<file path="src/rtl/flash_pkg.sv">
// rtl/flash_pkg.sv - StrataFlash command codes, status bits and sequencer state types
//
// Purpose : shared constants and types for flash_cmd_seq and flash_bus_cycle.
// Contents: CMD_* bus command bytes, SR_* status register bit indices,
//           seq_state_t (command sequencer), bus_state_t (bus-cycle primitive),
//           sr_failed() helper that folds the status error bits.

package flash_pkg;

    localparam logic [7:0] CMD_READ_ARRAY = 8'hFF;
    localparam logic [7:0] CMD_PROGRAM    = 8'h40;
    localparam logic [7:0] CMD_CLR_STATUS = 8'h50;

    localparam int SR_READY    = 7;
    localparam int SR_PROG_ERR = 4;
    localparam int SR_VPP_ERR  = 3;
    localparam int SR_LOCK_ERR = 1;

    typedef enum logic [2:0] {
        ST_IDLE,
        ST_W_FF,
        ST_R_DATA,
        ST_W_40,
        ST_W_DATA,
        ST_R_STAT,
        ST_W_50,
        ST_DONE
    } seq_state_t;

    typedef enum logic [1:0] {
        BUS_IDLE,
        BUS_ACTIVE,
        BUS_GAP
    } bus_state_t;

    // Any of program, Vpp or block-lock failure reported by a ready status byte.
    function automatic logic sr_failed(input logic [7:0] status);
        return status[SR_PROG_ERR] | status[SR_VPP_ERR] | status[SR_LOCK_ERR];
    endfunction

endpackage

</file>
<file path="src/rtl/flash_bus_cycle.sv">
// rtl/flash_bus_cycle.sv - single flash bridge bus cycle followed by an idle gap
//
// Purpose : runs one bridge transaction per request and enforces GAP_CYCLES
//           idle cycles (fb_start low) after every completed transaction.
// Ports   : i_clk, i_rst        clock, synchronous active-high reset
//           i_req               one-cycle request; i_addr/i_data/i_dir sampled with it
//           o_done              bridge completion of the active cycle (combinational)
//           o_fb_addr/o_fb_data/o_fb_dir/o_fb_start  bridge drive, held while active
//           i_fb_done           bridge completion input

module flash_bus_cycle
    import flash_pkg::*;
#(
    parameter int GAP_CYCLES = 1
) (
    input  logic       i_clk,
    input  logic       i_rst,
    input  logic       i_req,
    input  logic [7:0] i_addr,
    input  logic [7:0] i_data,
    input  logic       i_dir,
    output logic       o_done,
    output logic [7:0] o_fb_addr,
    output logic [7:0] o_fb_data,
    output logic       o_fb_dir,
    output logic       o_fb_start,
    input  logic       i_fb_done
);

    localparam logic [3:0] GAP_LOAD = 4'(GAP_CYCLES - 1);

    bus_state_t r_state;
    logic [3:0] r_gap;
    logic       r_pend;
    logic [7:0] r_addr;
    logic [7:0] r_data;
    logic       r_dir;
    logic       r_start;

    // fb_done only counts while a cycle is actually driven.
    assign o_done     = r_start & i_fb_done;
    assign o_fb_addr  = r_addr;
    assign o_fb_data  = r_data;
    assign o_fb_dir   = r_dir;
    assign o_fb_start = r_start;

    always_ff @(posedge i_clk) begin
        if (i_rst) begin
            r_state <= BUS_IDLE;
            r_gap   <= 4'd0;
            r_pend  <= 1'b0;
            r_addr  <= 8'h00;
            r_data  <= 8'h00;
            r_dir   <= 1'b1;
            r_start <= 1'b0;
        end else begin
            case (r_state)
                BUS_IDLE: begin
                    if (i_req) begin
                        r_addr  <= i_addr;
                        r_data  <= i_data;
                        r_dir   <= i_dir;
                        r_start <= 1'b1;
                        r_state <= BUS_ACTIVE;
                    end
                end
                BUS_ACTIVE: begin
                    if (i_fb_done) begin
                        r_start <= 1'b0;
                        r_gap   <= GAP_LOAD;
                        r_state <= BUS_GAP;
                    end
                end
                BUS_GAP: begin
                    // A request landing during the gap is parked and launched as
                    // soon as the last idle cycle has elapsed.
                    if (i_req) begin
                        r_addr <= i_addr;
                        r_data <= i_data;
                        r_dir  <= i_dir;
                        r_pend <= 1'b1;
                    end
                    if (r_gap == 4'd0) begin
                        if (i_req || r_pend) begin
                            r_start <= 1'b1;
                            r_pend  <= 1'b0;
                            r_state <= BUS_ACTIVE;
                        end else begin
                            r_state <= BUS_IDLE;
                        end
                    end else begin
                        r_gap <= r_gap - 4'd1;
                    end
                end
                default: r_state <= BUS_IDLE;
            endcase
        end
    end

endmodule

</file>
<file path="src/rtl/flash_cmd_seq.sv">
// rtl/flash_cmd_seq.sv - READ/PROGRAM byte command sequencer for the StrataFlash bridge
//
// Purpose : expands a client READ or PROGRAM request into the flash bus-cycle
//           sequence (command writes, data write, status polling, clear status,
//           return to read-array mode) and reports completion and errors.
// Ports   : CLK_50MHZ, RST                      clock, synchronous active-high reset
//           cmd_start/cmd_write/cmd_addr/cmd_wdata  client request (sampled in IDLE)
//           cmd_busy/cmd_done/cmd_rdata/cmd_error   client status and results
//           fb_addr/fb_data/fb_dir/fb_start         bridge drive (fb_dir 1 = read)
//           fb_done/fb_rdata                        bridge completion and read data

module flash_cmd_seq #(
    parameter int POLL_MAX   = 200,
    parameter int GAP_CYCLES = 1
) (
    input  logic       CLK_50MHZ,
    input  logic       RST,
    input  logic       cmd_start,
    input  logic       cmd_write,
    input  logic [7:0] cmd_addr,
    input  logic [7:0] cmd_wdata,
    output logic       cmd_busy,
    output logic       cmd_done,
    output logic [7:0] cmd_rdata,
    output logic       cmd_error,
    output logic [7:0] fb_addr,
    output logic [7:0] fb_data,
    output logic       fb_dir,
    output logic       fb_start,
    input  logic       fb_done,
    input  logic [7:0] fb_rdata
);

    import flash_pkg::*;

    localparam int            PW         = $clog2(POLL_MAX + 1);
    localparam logic [PW-1:0] POLL_LIMIT = PW'(POLL_MAX);

    seq_state_t  r_state;
    logic        r_write;
    logic [7:0]  r_addr;
    logic [7:0]  r_wdata;
    logic [PW-1:0] r_poll;
    logic        r_err;
    logic        r_busy;
    logic        r_done;
    logic        r_error;
    logic [7:0]  r_rdata;
    logic        r_req;
    logic [7:0]  r_req_data;
    logic        r_req_dir;

    logic          w_bus_done;
    logic [PW-1:0] w_poll_next;

    assign w_poll_next = r_poll + PW'(1);

    assign cmd_busy  = r_busy;
    assign cmd_done  = r_done;
    assign cmd_rdata = r_rdata;
    assign cmd_error = r_error;

    flash_bus_cycle #(
        .GAP_CYCLES(GAP_CYCLES)
    ) u_bus (
        .i_clk      (CLK_50MHZ),
        .i_rst      (RST),
        .i_req      (r_req),
        .i_addr     (r_addr),
        .i_data     (r_req_data),
        .i_dir      (r_req_dir),
        .o_done     (w_bus_done),
        .o_fb_addr  (fb_addr),
        .o_fb_data  (fb_data),
        .o_fb_dir   (fb_dir),
        .o_fb_start (fb_start),
        .i_fb_done  (fb_done)
    );

    always_ff @(posedge CLK_50MHZ) begin
        if (RST) begin
            r_state    <= ST_IDLE;
            r_write    <= 1'b0;
            r_addr     <= 8'h00;
            r_wdata    <= 8'h00;
            r_poll     <= '0;
            r_err      <= 1'b0;
            r_busy     <= 1'b0;
            r_done     <= 1'b0;
            r_error    <= 1'b0;
            r_rdata    <= 8'h00;
            r_req      <= 1'b0;
            r_req_data <= 8'h00;
            r_req_dir  <= 1'b1;
        end else begin
            r_req  <= 1'b0;
            r_done <= 1'b0;
            case (r_state)
                ST_IDLE: begin
                    if (cmd_start) begin
                        r_write    <= cmd_write;
                        r_addr     <= cmd_addr;
                        r_wdata    <= cmd_wdata;
                        r_poll     <= '0;
                        r_err      <= 1'b0;
                        r_busy     <= 1'b1;
                        r_req      <= 1'b1;
                        r_req_dir  <= 1'b0;
                        r_req_data <= cmd_write ? CMD_PROGRAM : CMD_READ_ARRAY;
                        r_state    <= cmd_write ? ST_W_40 : ST_W_FF;
                    end
                end
                ST_W_FF: begin
                    if (w_bus_done) begin
                        if (r_write) begin
                            r_done  <= 1'b1;
                            r_busy  <= 1'b0;
                            r_error <= r_err;
                            r_state <= ST_DONE;
                        end else begin
                            r_req     <= 1'b1;
                            r_req_dir <= 1'b1;
                            r_state   <= ST_R_DATA;
                        end
                    end
                end
                ST_R_DATA: begin
                    if (w_bus_done) begin
                        r_rdata <= fb_rdata;
                        r_done  <= 1'b1;
                        r_busy  <= 1'b0;
                        r_error <= 1'b0;
                        r_state <= ST_DONE;
                    end
                end
                ST_W_40: begin
                    if (w_bus_done) begin
                        r_req      <= 1'b1;
                        r_req_dir  <= 1'b0;
                        r_req_data <= r_wdata;
                        r_state    <= ST_W_DATA;
                    end
                end
                ST_W_DATA: begin
                    if (w_bus_done) begin
                        r_req     <= 1'b1;
                        r_req_dir <= 1'b1;
                        r_state   <= ST_R_STAT;
                    end
                end
                ST_R_STAT: begin
                    // The device stays in status mode after the program command,
                    // so every poll is a plain read of the same address.
                    if (w_bus_done) begin
                        r_poll <= w_poll_next;
                        r_req  <= 1'b1;
                        if (!fb_rdata[SR_READY]) begin
                            if (w_poll_next < POLL_LIMIT) begin
                                r_req_dir <= 1'b1;
                            end else begin
                                r_err      <= 1'b1;
                                r_req_dir  <= 1'b0;
                                r_req_data <= CMD_CLR_STATUS;
                                r_state    <= ST_W_50;
                            end
                        end else if (sr_failed(fb_rdata)) begin
                            r_err      <= 1'b1;
                            r_req_dir  <= 1'b0;
                            r_req_data <= CMD_CLR_STATUS;
                            r_state    <= ST_W_50;
                        end else begin
                            r_req_dir  <= 1'b0;
                            r_req_data <= CMD_READ_ARRAY;
                            r_state    <= ST_W_FF;
                        end
                    end
                end
                ST_W_50: begin
                    if (w_bus_done) begin
                        r_req      <= 1'b1;
                        r_req_dir  <= 1'b0;
                        r_req_data <= CMD_READ_ARRAY;
                        r_state    <= ST_W_FF;
                    end
                end
                ST_DONE: begin
                    // One dead cycle so a cmd_start coinciding with cmd_done is dropped.
                    r_state <= ST_IDLE;
                end
                default: r_state <= ST_IDLE;
            endcase
        end
    end

endmodule

</file>
<file path="config.mk">
export PLATFORM = ihp-sg13g2
export DESIGN_NAME = flash_cmd_seq
export DESIGN_NICKNAME = d
export VERILOG_FILES = /design/src/rtl/flash_pkg.sv /design/src/rtl/flash_bus_cycle.sv /design/src/rtl/flash_cmd_seq.sv
export SDC_FILE = /design/constraint.sdc
export NUM_CORES = 1
export LEC_CHECK = 0
export BUFFER_PORTS_ARGS = -buffer_cell sg13g2_buf_2
export CAP_MARGIN = 20
export CELL_PAD_IN_SITES_DETAIL_PLACEMENT = 2
export CELL_PAD_IN_SITES_GLOBAL_PLACEMENT = 2
export CORE_UTILIZATION = 41
export CTS_CLUSTER_DIAMETER = 30
export DETAILED_ROUTE_END_ITERATION = 8
export GPL_ROUTABILITY_DRIVEN = 0
export PLACE_DENSITY = 0.95
export SLEW_MARGIN = 0
export SYNTH_ARGS = -nofsm -noshare
export SYNTH_HDL_FRONTEND = slang
export SYNTH_SLANG_ARGS = --single-unit
</file>
<file path="constraint.sdc">
create_clock -name CLK_50MHZ -period 1.9 [get_ports CLK_50MHZ]
set_clock_uncertainty 0.15 [all_clocks]
set_input_delay 0.285 -clock CLK_50MHZ [delete_from_list [all_inputs] [get_ports CLK_50MHZ]]
set_output_delay 0.285 -clock CLK_50MHZ [all_outputs]
set_load 0.005 [all_outputs]
</file>
==> results of run 1 <==
[how the worst max path moves through the flow]
stage                             from  slack, ps                         end  depth (start not counted)
6_report       r_state[1]$_SDFFE_PP0P_        190      r_addr[1]$_SDFFE_PP0P_                          6
5_1_grt        r_state[1]$_SDFFE_PP0P_         90  r_req_data[7]$_SDFFE_PP0P_                          7
4_1_cts        r_state[2]$_SDFFE_PP0P_        280      r_poll[2]$_SDFFE_PP0P_                          7
3_5_place_dp                   fb_done        370  r_req_data[1]$_SDFFE_PP0P_                          7
3_3_place_gp                 cmd_start        440     r_wdata[3]$_SDFFE_PP0P_                          6
2_1_floorplan   r_poll[0]$_SDFFE_PP0P_        720  r_req_data[0]$_SDFFE_PP0P_                          6
[cell families (layout without fill, tap and decap cells)]
family                    after synthesis  count (layout)  synth area share [%]
muxes                                   2               2                 0.522
other                                   1              75                 0.104
and+or+nand+nor                       203             203                  25.6
buffers and inverters                  40             149                  6.16
DFF                                    75              75                  52.9
xor gates and xnor gates                5               5                  1.04
AOI/OAI and AO/OA                     101             101                  13.7
[sequential cells by signal, summed over array words and instances (netlist names), 2 cells and up]
signal / cells
r_state: 3
r_req_data: 8
r_addr: 8
u_bus.r_state: 2
u_bus.o_fb_data: 8
u_bus.o_fb_addr: 8
r_poll: 8
cmd_rdata: 8
u_bus.r_gap: 4
r_wdata: 8
[final cells by class]
type | count | area [sq um]
clock buffers | 17 | 392
clock inverters | 5 | 27.2
fillers | 1066 | 7950
inverters | 12 | 67.1
multi-input cells | 311 | 2840
flip-flops and latches | 75 | 3670
tie cells | 75 | 544
repair buffers | 115 | 1160
[what timing repair did]
item | 4_1_cts | 5_1_grt
hold endpoints to repair | 25 | 0
hold buffers | 24 | 0
setup buffers | 0 | 0
[cell usage in the layout, fill, tap and decap left out, drive strengths merged, types with 3 or more instances in the layout]
master and instances:
buf 108, nand2 86, a21oi 78, dfrbpq 75, tiehi 75, nor2 25
dlygate4sd3 24, nor3 22, nand2b 19, o21ai 17, inv 17, nor4 11
nor2b 8, nand3 7, nand3b 6, and2 5, nand4 4, or2 4
xnor2 4, a21o 4, and3 3
[metrics by stage]
stage | setup slack, ps | hold slack, ps
2_1_floorplan | 719 | 110
3_3_place_gp | 442 | 128
3_5_place_dp | 373 | 136
4_1_cts | 277 | 20.9
5_1_grt | 89.7 | 9.68
6_report | 194 | 31.4
[report_power, final]
group	switching (mW)	total [mW]	internal, mW
clock	0.476	1.12	0.644
sequential	0.0929	2.44	2.35
combinational	0.479	0.727	0.248
total	1.05	4.29	3.24
[worst max-delay path, cell delays in order, from the launching register on]
cell and delay [ps]:
dfrbpq_1 260, nor2_2 150, nand3_1 310, buf_1 270, buf_1 210, nand2_1 90, a21oi_1 110
[layer usage]
metal	routed length [um]	vias up
Metal5	0	-
Metal4	1010	0
Metal3	7400	137
Metal2	12300	1905
Metal1	-	1789
==> run metrics, run 1 <==
outcome finished with violations; failing checks fanout limit; maximum clock frequency between 500 and 600 MHz; initial antenna violation count 0; Slew Limit Headroom between 80% and 90%; Final Cycle Share 89.8%; Util after Layout between 50% and 60%; Buffers on Ports 57; Clock Latency Late Sink ~340 ps; drt drc 0; final setup fails 0; critical path class flop to flop; first-pass detailed-route iteration total 5; crit-path max FO 8; fin nets 636; top-area cell type share of the netlist area a little over half; R2R setup slack 190 ps; Finished Layout Cells between 600 and 700; DP Area 7890 sq um; min Tclk post-route around 1700 ps; CTS tree built; n_taps 0; FF-to-FF Start r_state[1]$_SDFFE_PP0P_; CP required 1960 ps; CTS root buffer buf_4; DIE WIDTH 165 um; Clock Sinks 75; Synth Flop Type dfrbpq_1; Yosys reg bits 75; crit start category flop; first-pass GRT wire length 31600 um; Critical R2R Capture r_addr[1]$_SDFFE_PP0P_; routed len/inst around 34 um; Synth Cell Area between 6000 and 7000 sq um; GR Util Metal3 13.2%; Synth area leader dfrbpq_1; Reg clk slew, reported paths 40 ps; syn_area_per_cell 16.3 sq um; setup TNS 0 ps; RSZ-0062 raised after global routing false; max-cap viol count 0; most used routing layer Metal2; Metal2 usage 31.7%; Ports 58; Pins Over Slew Limit 0; sequential area share after synthesis 52.9%; placed cells 564; post-CTS resize count 0; Routed Antenna Nets 0; routed vias/inst roughly 6.3; Peak VDD IR ~0.018 V; Metal4 usage 0.288%; via count 3831; clock tree buffer depth 2; Hold Path Origin cmd_write; Worst Path Arrival 1760 ps; core area 16700 sq um; GRT overflow 0; Worst Hold End r_write$_SDFFE_PP0P_; Initial DRC Count 263; die area 27300 sq um; WL final approximately 21000 um; number of global-route vias before repair a little over 4000; largest net degree at the start of global routing 17; Antenna Cells 0; share of layout cells above drive strength 1 roughly 15%; Hold Crit Class input port to flop; GRT Util Overall 10.7%; Cells after Synth around 430; Worst Tran Pin Value about 400 ps; top cells by area, synth dfrbpq_1, a21oi_1, nand2_1; pwr/cell area 492 nW/um^2; Tot Pwr about 4.3 mW; Worst Reg-to-Reg Cells 6; Starting Density 41.7%; Die H 165 um; Unique masters post-synth 35; Hold Fails Final Rpt 0; top cells by count, synth nand2_1, a21oi_1, dfrbpq_1; std cell rows 34; CTS H-tree depth 4; Worst Setup End Kind flop; Ys Warns 1; final instance area between 8000 and 9000 sq um; leakage 528 nW; Layout area overhead 25.2%; total CTS buffers 17; count leader, synth nand2_1; Worst Hold Depth 3; DPL Wire Length 11900 um; max-fanout violation count 1
No activity file was read; power rests on OpenSTA's default activity.
==> run 2: changes to the inputs <==
- HOLD_SLACK_MARGIN: not set -> 0.15
- PLACE_DENSITY: 0.95 -> not set
- PLACE_DENSITY_LB_ADDON: not set -> 0.1
==> run 2 against run 1 <==
Compared with the run above:
- critical path depth up 1
- critical path type unchanged
- worst setup slack gained 98 ps
- highest routed layer unchanged
- maximum frequency rose by 6.1%
- global-route usage is 2.4 points lower
- non-clock buffer count up 8
- critical endpoint is now r_req_dir$_SDFFE_PP1P_
- sequential cell count is the same
- combinational power shrank 5.9%
- the flow still finishes with violations (fanout limit)
- sequential power hardly changed
- clock-buffer cell count unchanged
- first-iteration DRC count shrank 38%
- power is 2.0% lower
==> run metrics, run 2 (same netlist as run 1, synthesis figures left out) <==
routed vias/inst 5.52; Antenna Cells 0; CTS root buffer buf_4; fin nets 644; GRT overflow 0; GRT Util Overall 8.37%; crit-path max FO 8; std cell rows 34; setup TNS 0 ps; min Tclk post-route 1610 ps; failing checks fanout limit; core area between 15000 and 20000 sq um; CTS H-tree depth 4; Setup Buffers After CTS 0; Layout area overhead 27.0%; Slew Limit Headroom just over 80%; Clock power frac 26.0%; maximum clock frequency 622 MHz; crit start category flop; number of global-route vias before repair roughly 3900; Worst Hold Depth 2; Fillers 1053; critical path class flop to flop; register share of total power around 58%; Starting Density 41.7%; Int Pwr 3.25 mW; most frequent cells in the layout nand2_1, a21oi_1, dfrbpq_1, tiehi, buf_2; R2R setup slack a little under 300 ps; Critical R2R Capture r_req_dir$_SDFFE_PP1P_; DIE WIDTH 165 um; first-pass GRT wire length 25700 um; leakage 521 nW; Buffers on Ports 57; Worst Path Arrival 1640 ps; Worst Tran Pin Value about 440 ps; CTS tree built; outcome finished with violations; CP required 1930 ps; Initial DRC Count 163; pwr/cell area 476 nW/um^2; share of layout cells above drive strength 1 14.9%; routed len/inst about 26 um; die area 27300 sq um; via count 3411; Peak VDD IR roughly 0.011 V; switching share of power around 22%; Clock Sinks 75; sw power 0.945 mW; Worst Hold End cmd_error$_SDFFE_PP0P_; max-cap viol count 0; RSZ-0062 raised after global routing false; Routed Antenna Nets 0; Logic pwr share 16.3%; max-fanout violation count 1; worst slack, placed approximately 360 ps; n_taps 0; Reg clk slew, reported paths 30 ps; first-pass detailed-route iteration total 4; Pins Over Slew Limit 0; final setup fails 0; post-CTS resize count 0; WL final 16000 um; clock tree buffer depth 2; Hold Crit Class flop to flop; Worst Setup End Kind flop; largest net degree at the start of global routing 17; Hold Fails Final Rpt 0; hold_ws 146 ps; setup ws final 292 ps; FF-to-FF Start r_state[2]$_SDFFE_PP0P_; Worst Reg-to-Reg Cells 7; commonest non-fill, non-tap cell in the layout nand2_1; Clock Latency Late Sink between 300 and 400 ps; Hold Path Origin cmd_error$_SDFFE_PP0P_; total CTS buffers 17; drt drc 0; Final Cycle Share 84.6%; initial antenna violation count 0; Die H 165 um; Ports 58; DPL Wire Length 11400 um
## run 2: cell types whose count changed in the layout (fill, tap and decap cells not counted), sizes merged
cell	previous run	this run
buf	108	109
dlygate4sd3	24	31
## run 2: what timing repair did
action | in CTS | in global routing
endpoints found under the setup margin | 0 | 0
endpoints found under the hold margin | 41 | 0
hold buffers | 31 | 0
## run 2: layout make-up
type                       instances  area [sq um]  share of cell area [%]
clock buffer                      17           392                    4.44
clock inverter                     5          27.2                   0.308
inverter                          12          67.1                   0.761
multi-input combinational        311          2840                    32.2
sequential                        75          3670                    41.6
tie                               75           544                    6.17
timing repair buffer             123          1280                    14.5
## run 2: critical path, cell delays in order (launching register included)
cell and delay [ps]:
dfrbpq_1 270, buf_1 200, nand3b_1 140, or2_1 160, a21oi_2 160, buf_1 170, nor2_1 70, o21ai_1 150
## run 2: worst max path at each step
stage | slack [ps] | from | end
after floorplan | 720 | r_poll[0]$_SDFFE_PP0P_ | r_req_data[0]$_SDFFE_PP0P_
after global placement | 440 | fb_done | r_req_data[2]$_SDFFE_PP0P_
after detailed placement | 360 | fb_done | r_req_data[1]$_SDFFE_PP0P_
after CTS | 360 | fb_done | r_req_data[1]$_SDFFE_PP0P_
after global routing | 200 | r_state[2]$_SDFFE_PP0P_ | r_req_dir$_SDFFE_PP1P_
final | 290 | r_state[2]$_SDFFE_PP0P_ | r_req_dir$_SDFFE_PP1P_
## run 2: power by group through the flow
stage | logic (mW) | registers [mW] | clock network [mW]
6_report | 0.684 | 2.43 | 1.09
5_1_grt | 0.765 | 2.44 | 1.18
4_1_cts | 0.668 | 2.42 | 1.12
3_5_place_dp | 0.615 | 2.45 | 0
3_3_place_gp | 0.590 | 2.44 | 0
2_1_floorplan | 0.498 | 2.41 | 0
## run 2: through the flow
stage	instances	area (sq um)	total power [mW]	utilization, %
global placement	565	7900	3.03	47.4
floorplan	501	7490	2.91	-
CTS	618	8830	4.21	53.0
finish	618	8830	4.20	53.0
detailed placement	565	7900	3.06	47.4
global route	618	8830	4.39	53.0
## run 2: routing by layer
layer / wire length, um / global-route usage [%]
Metal2: 9490 / 22.6
Metal5: 0 / 0
Metal4: 44 / 0
Metal3: 6420 / 12.1
==> run 3: changes to the inputs <==
- CORE_UTILIZATION: 41 -> 34
- clock period: 1.9 -> 1.4 ns (I/O delays scaled with it)
==> run 3 against run 2 <==
Compared with the run above:
- the flow still finishes with violations (fanout limit)
- core utilization fell by 4.8 points
- clock-buffer cell count did not move
- die area rose by 16%
- largest cell class unchanged
- global-route usage down 1.1 points
- largest power group unchanged
- critical path type unchanged
- worst setup slack lost 290 ps
- routed wire length rose by 3.1%
==> run metrics, run 3 (same netlist as run 1, synthesis figures left out) <==
DIE WIDTH 178 um; min Tclk post-route 1390 ps; die area 31700 sq um; Initial DRC Count 151; Slowest cell on crit path dfrbpq_1; crit start category flop; CTS tree built; CP peak stage delay between 200 and 250 ps; Layout area overhead 38.3%; number of global-route vias before repair 3880; Starting Density 34.9%; WL final 16500 um; Clock Latency Late Sink around 300 ps; pwr/cell area 707 nW/um^2; CTS root buffer buf_8; Worst Setup End Kind flop; std cell rows 37; first-pass detailed-route iteration total 4; share of layout cells above drive strength 1 approximately a fifth; via count 3499; Final Cycle Share 99.6%; first-pass GRT wire length 26000 um; failing checks fanout limit; Finished Layout Cells 647; drt drc 0; fin nets between 600 and 700; Clock Sinks 75; placed cells 579; Worst Tran Pin Value 356 ps; most frequent cells in the layout nand2_1, tiehi, a21oi_1, dfrbpq_1, buf_2; Peak VDD IR ~0.013 V; commonest non-fill, non-tap cell in the layout nand2_1; clock tree buffer depth 2; DPL Wire Length 11800 um; Antenna Cells 0; routed vias/inst 5.41; Tot Pwr 6.80 mW; GRT overflow 0; RSZ-0062 raised after global routing true; Buffers on Ports 57; routed len/inst around 25 um; Worst Reg-to-Reg Cells 7; CTS H-tree depth 4; maximum clock frequency 717 MHz; n_taps 0; leakage 690 nW; Die H between 150 and 200 um; worst path cell trace and3_2 -> nand4_1 -> buf_2 -> a21o_1 -> buf_4 -> a21oi_1 -> nor3_2; largest net degree at the start of global routing 17; Top delay family on crit path simple AND/OR/NAND/NOR gates; Routed Antenna Nets 0; total CTS buffers 17; Pins Over Slew Limit 0; core area 19900 sq um; critical path class flop to flop; max-fanout violation count 1; Ports 58; Reg clk slew, reported paths 30 ps; GRT Util Overall 7.26%; Worst Path Arrival 1420 ps; Slew Limit Headroom 85.8%; initial antenna violation count 0; Worst Hold Depth 2; critical path depth 7; CP required between 1000 and 1500 ps; outcome finished with violations; Hold Crit Class flop to flop; final setup fails 0; crit-path max FO 8; Buffers & Inverters on Critical Path 2; max-cap viol count 0; Hold Fails Final Rpt 0
[run 3: cell count changes in the layout (fill, tap and decap cells not counted), sizes merged]
cell         change
buf             +26
dlygate4sd3      +3
[run 3: path summary, 6_finish.rpt]
check / from / to / slack, ps
worst min-delay path: u_bus.o_fb_addr[3]$_SDFFE_PP0P_ / u_bus.o_fb_addr[3]$_SDFFE_PP0P_ / 150
worst max register to register: r_poll[1]$_SDFFE_PP0P_ / r_req_data[0]$_SDFFE_PP0P_ / 6
worst min register to register: u_bus.o_fb_addr[3]$_SDFFE_PP0P_ / u_bus.o_fb_addr[3]$_SDFFE_PP0P_ / 150
worst max-delay path: r_poll[1]$_SDFFE_PP0P_ / r_req_data[0]$_SDFFE_PP0P_ / 6
[run 3: cell type report]
type / count / area, sq um
clock buffer: 17 / 749
clock inverter: 5 / 27.2
fill: 1282 / 10300
inverter: 12 / 67.1
multi-input combinational: 311 / 2940
sequential: 75 / 3680
tie: 75 / 544
timing repair buffer: 152 / 1620
[run 3: worst min-delay path: cells and delay by family (launching register included)]
kind | cells | cell delay (ps)
flip-flops | 1 | 170
AO/OA/AOI/OAI | 1 | 50
AND/OR/NAND/NOR | 1 | 40
[run 3: stage by stage]
stage,setup WS [ps],TNS (ps),util [%],hold slack [ps],cell area [sq um]
after floorplan,219,0,-,110,7490
after global placement,99.6,0,40.4,131,8060
after detailed placement,35.5,0,40.4,134,8060
after CTS,6.53,0,47.1,150,9390
after global routing,-68.6,-567,48.2,161,9620
final,6.17,0,48.2,146,9620
[run 3: power by group]
| part | internal (mW) | total (mW) | switching (mW) |
|---|---|---|---|
| clock | 1.72 | 2.47 | 0.750 |
| combinational | 0.449 | 1.05 | 0.600 |
| sequential | 3.19 | 3.28 | 0.0924 |
[run 3: metal layers]
| layer | wire length (um) | track usage, % | up-vias | share of wire, % |
|---|---|---|---|---|
| Metal1 | - | - | 1877 | - |
| Metal2 | 9760 | 19.4 | 1591 | 59 |
| Metal3 | 6490 | 10.6 | 31 | 39 |
| Metal4 | 193 | 0 | 0 | 1.2 |
| Metal5 | 0 | 0 | - | 0 |
[run 3: what timing repair did]
item | 4_1_cts | 5_1_grt
setup buffers | 0 | 12
hold buffers | 34 | 0
endpoints found under the setup margin | 0 | 33
endpoints found under the hold margin | 49 | 0
resized for setup | 0 | 24
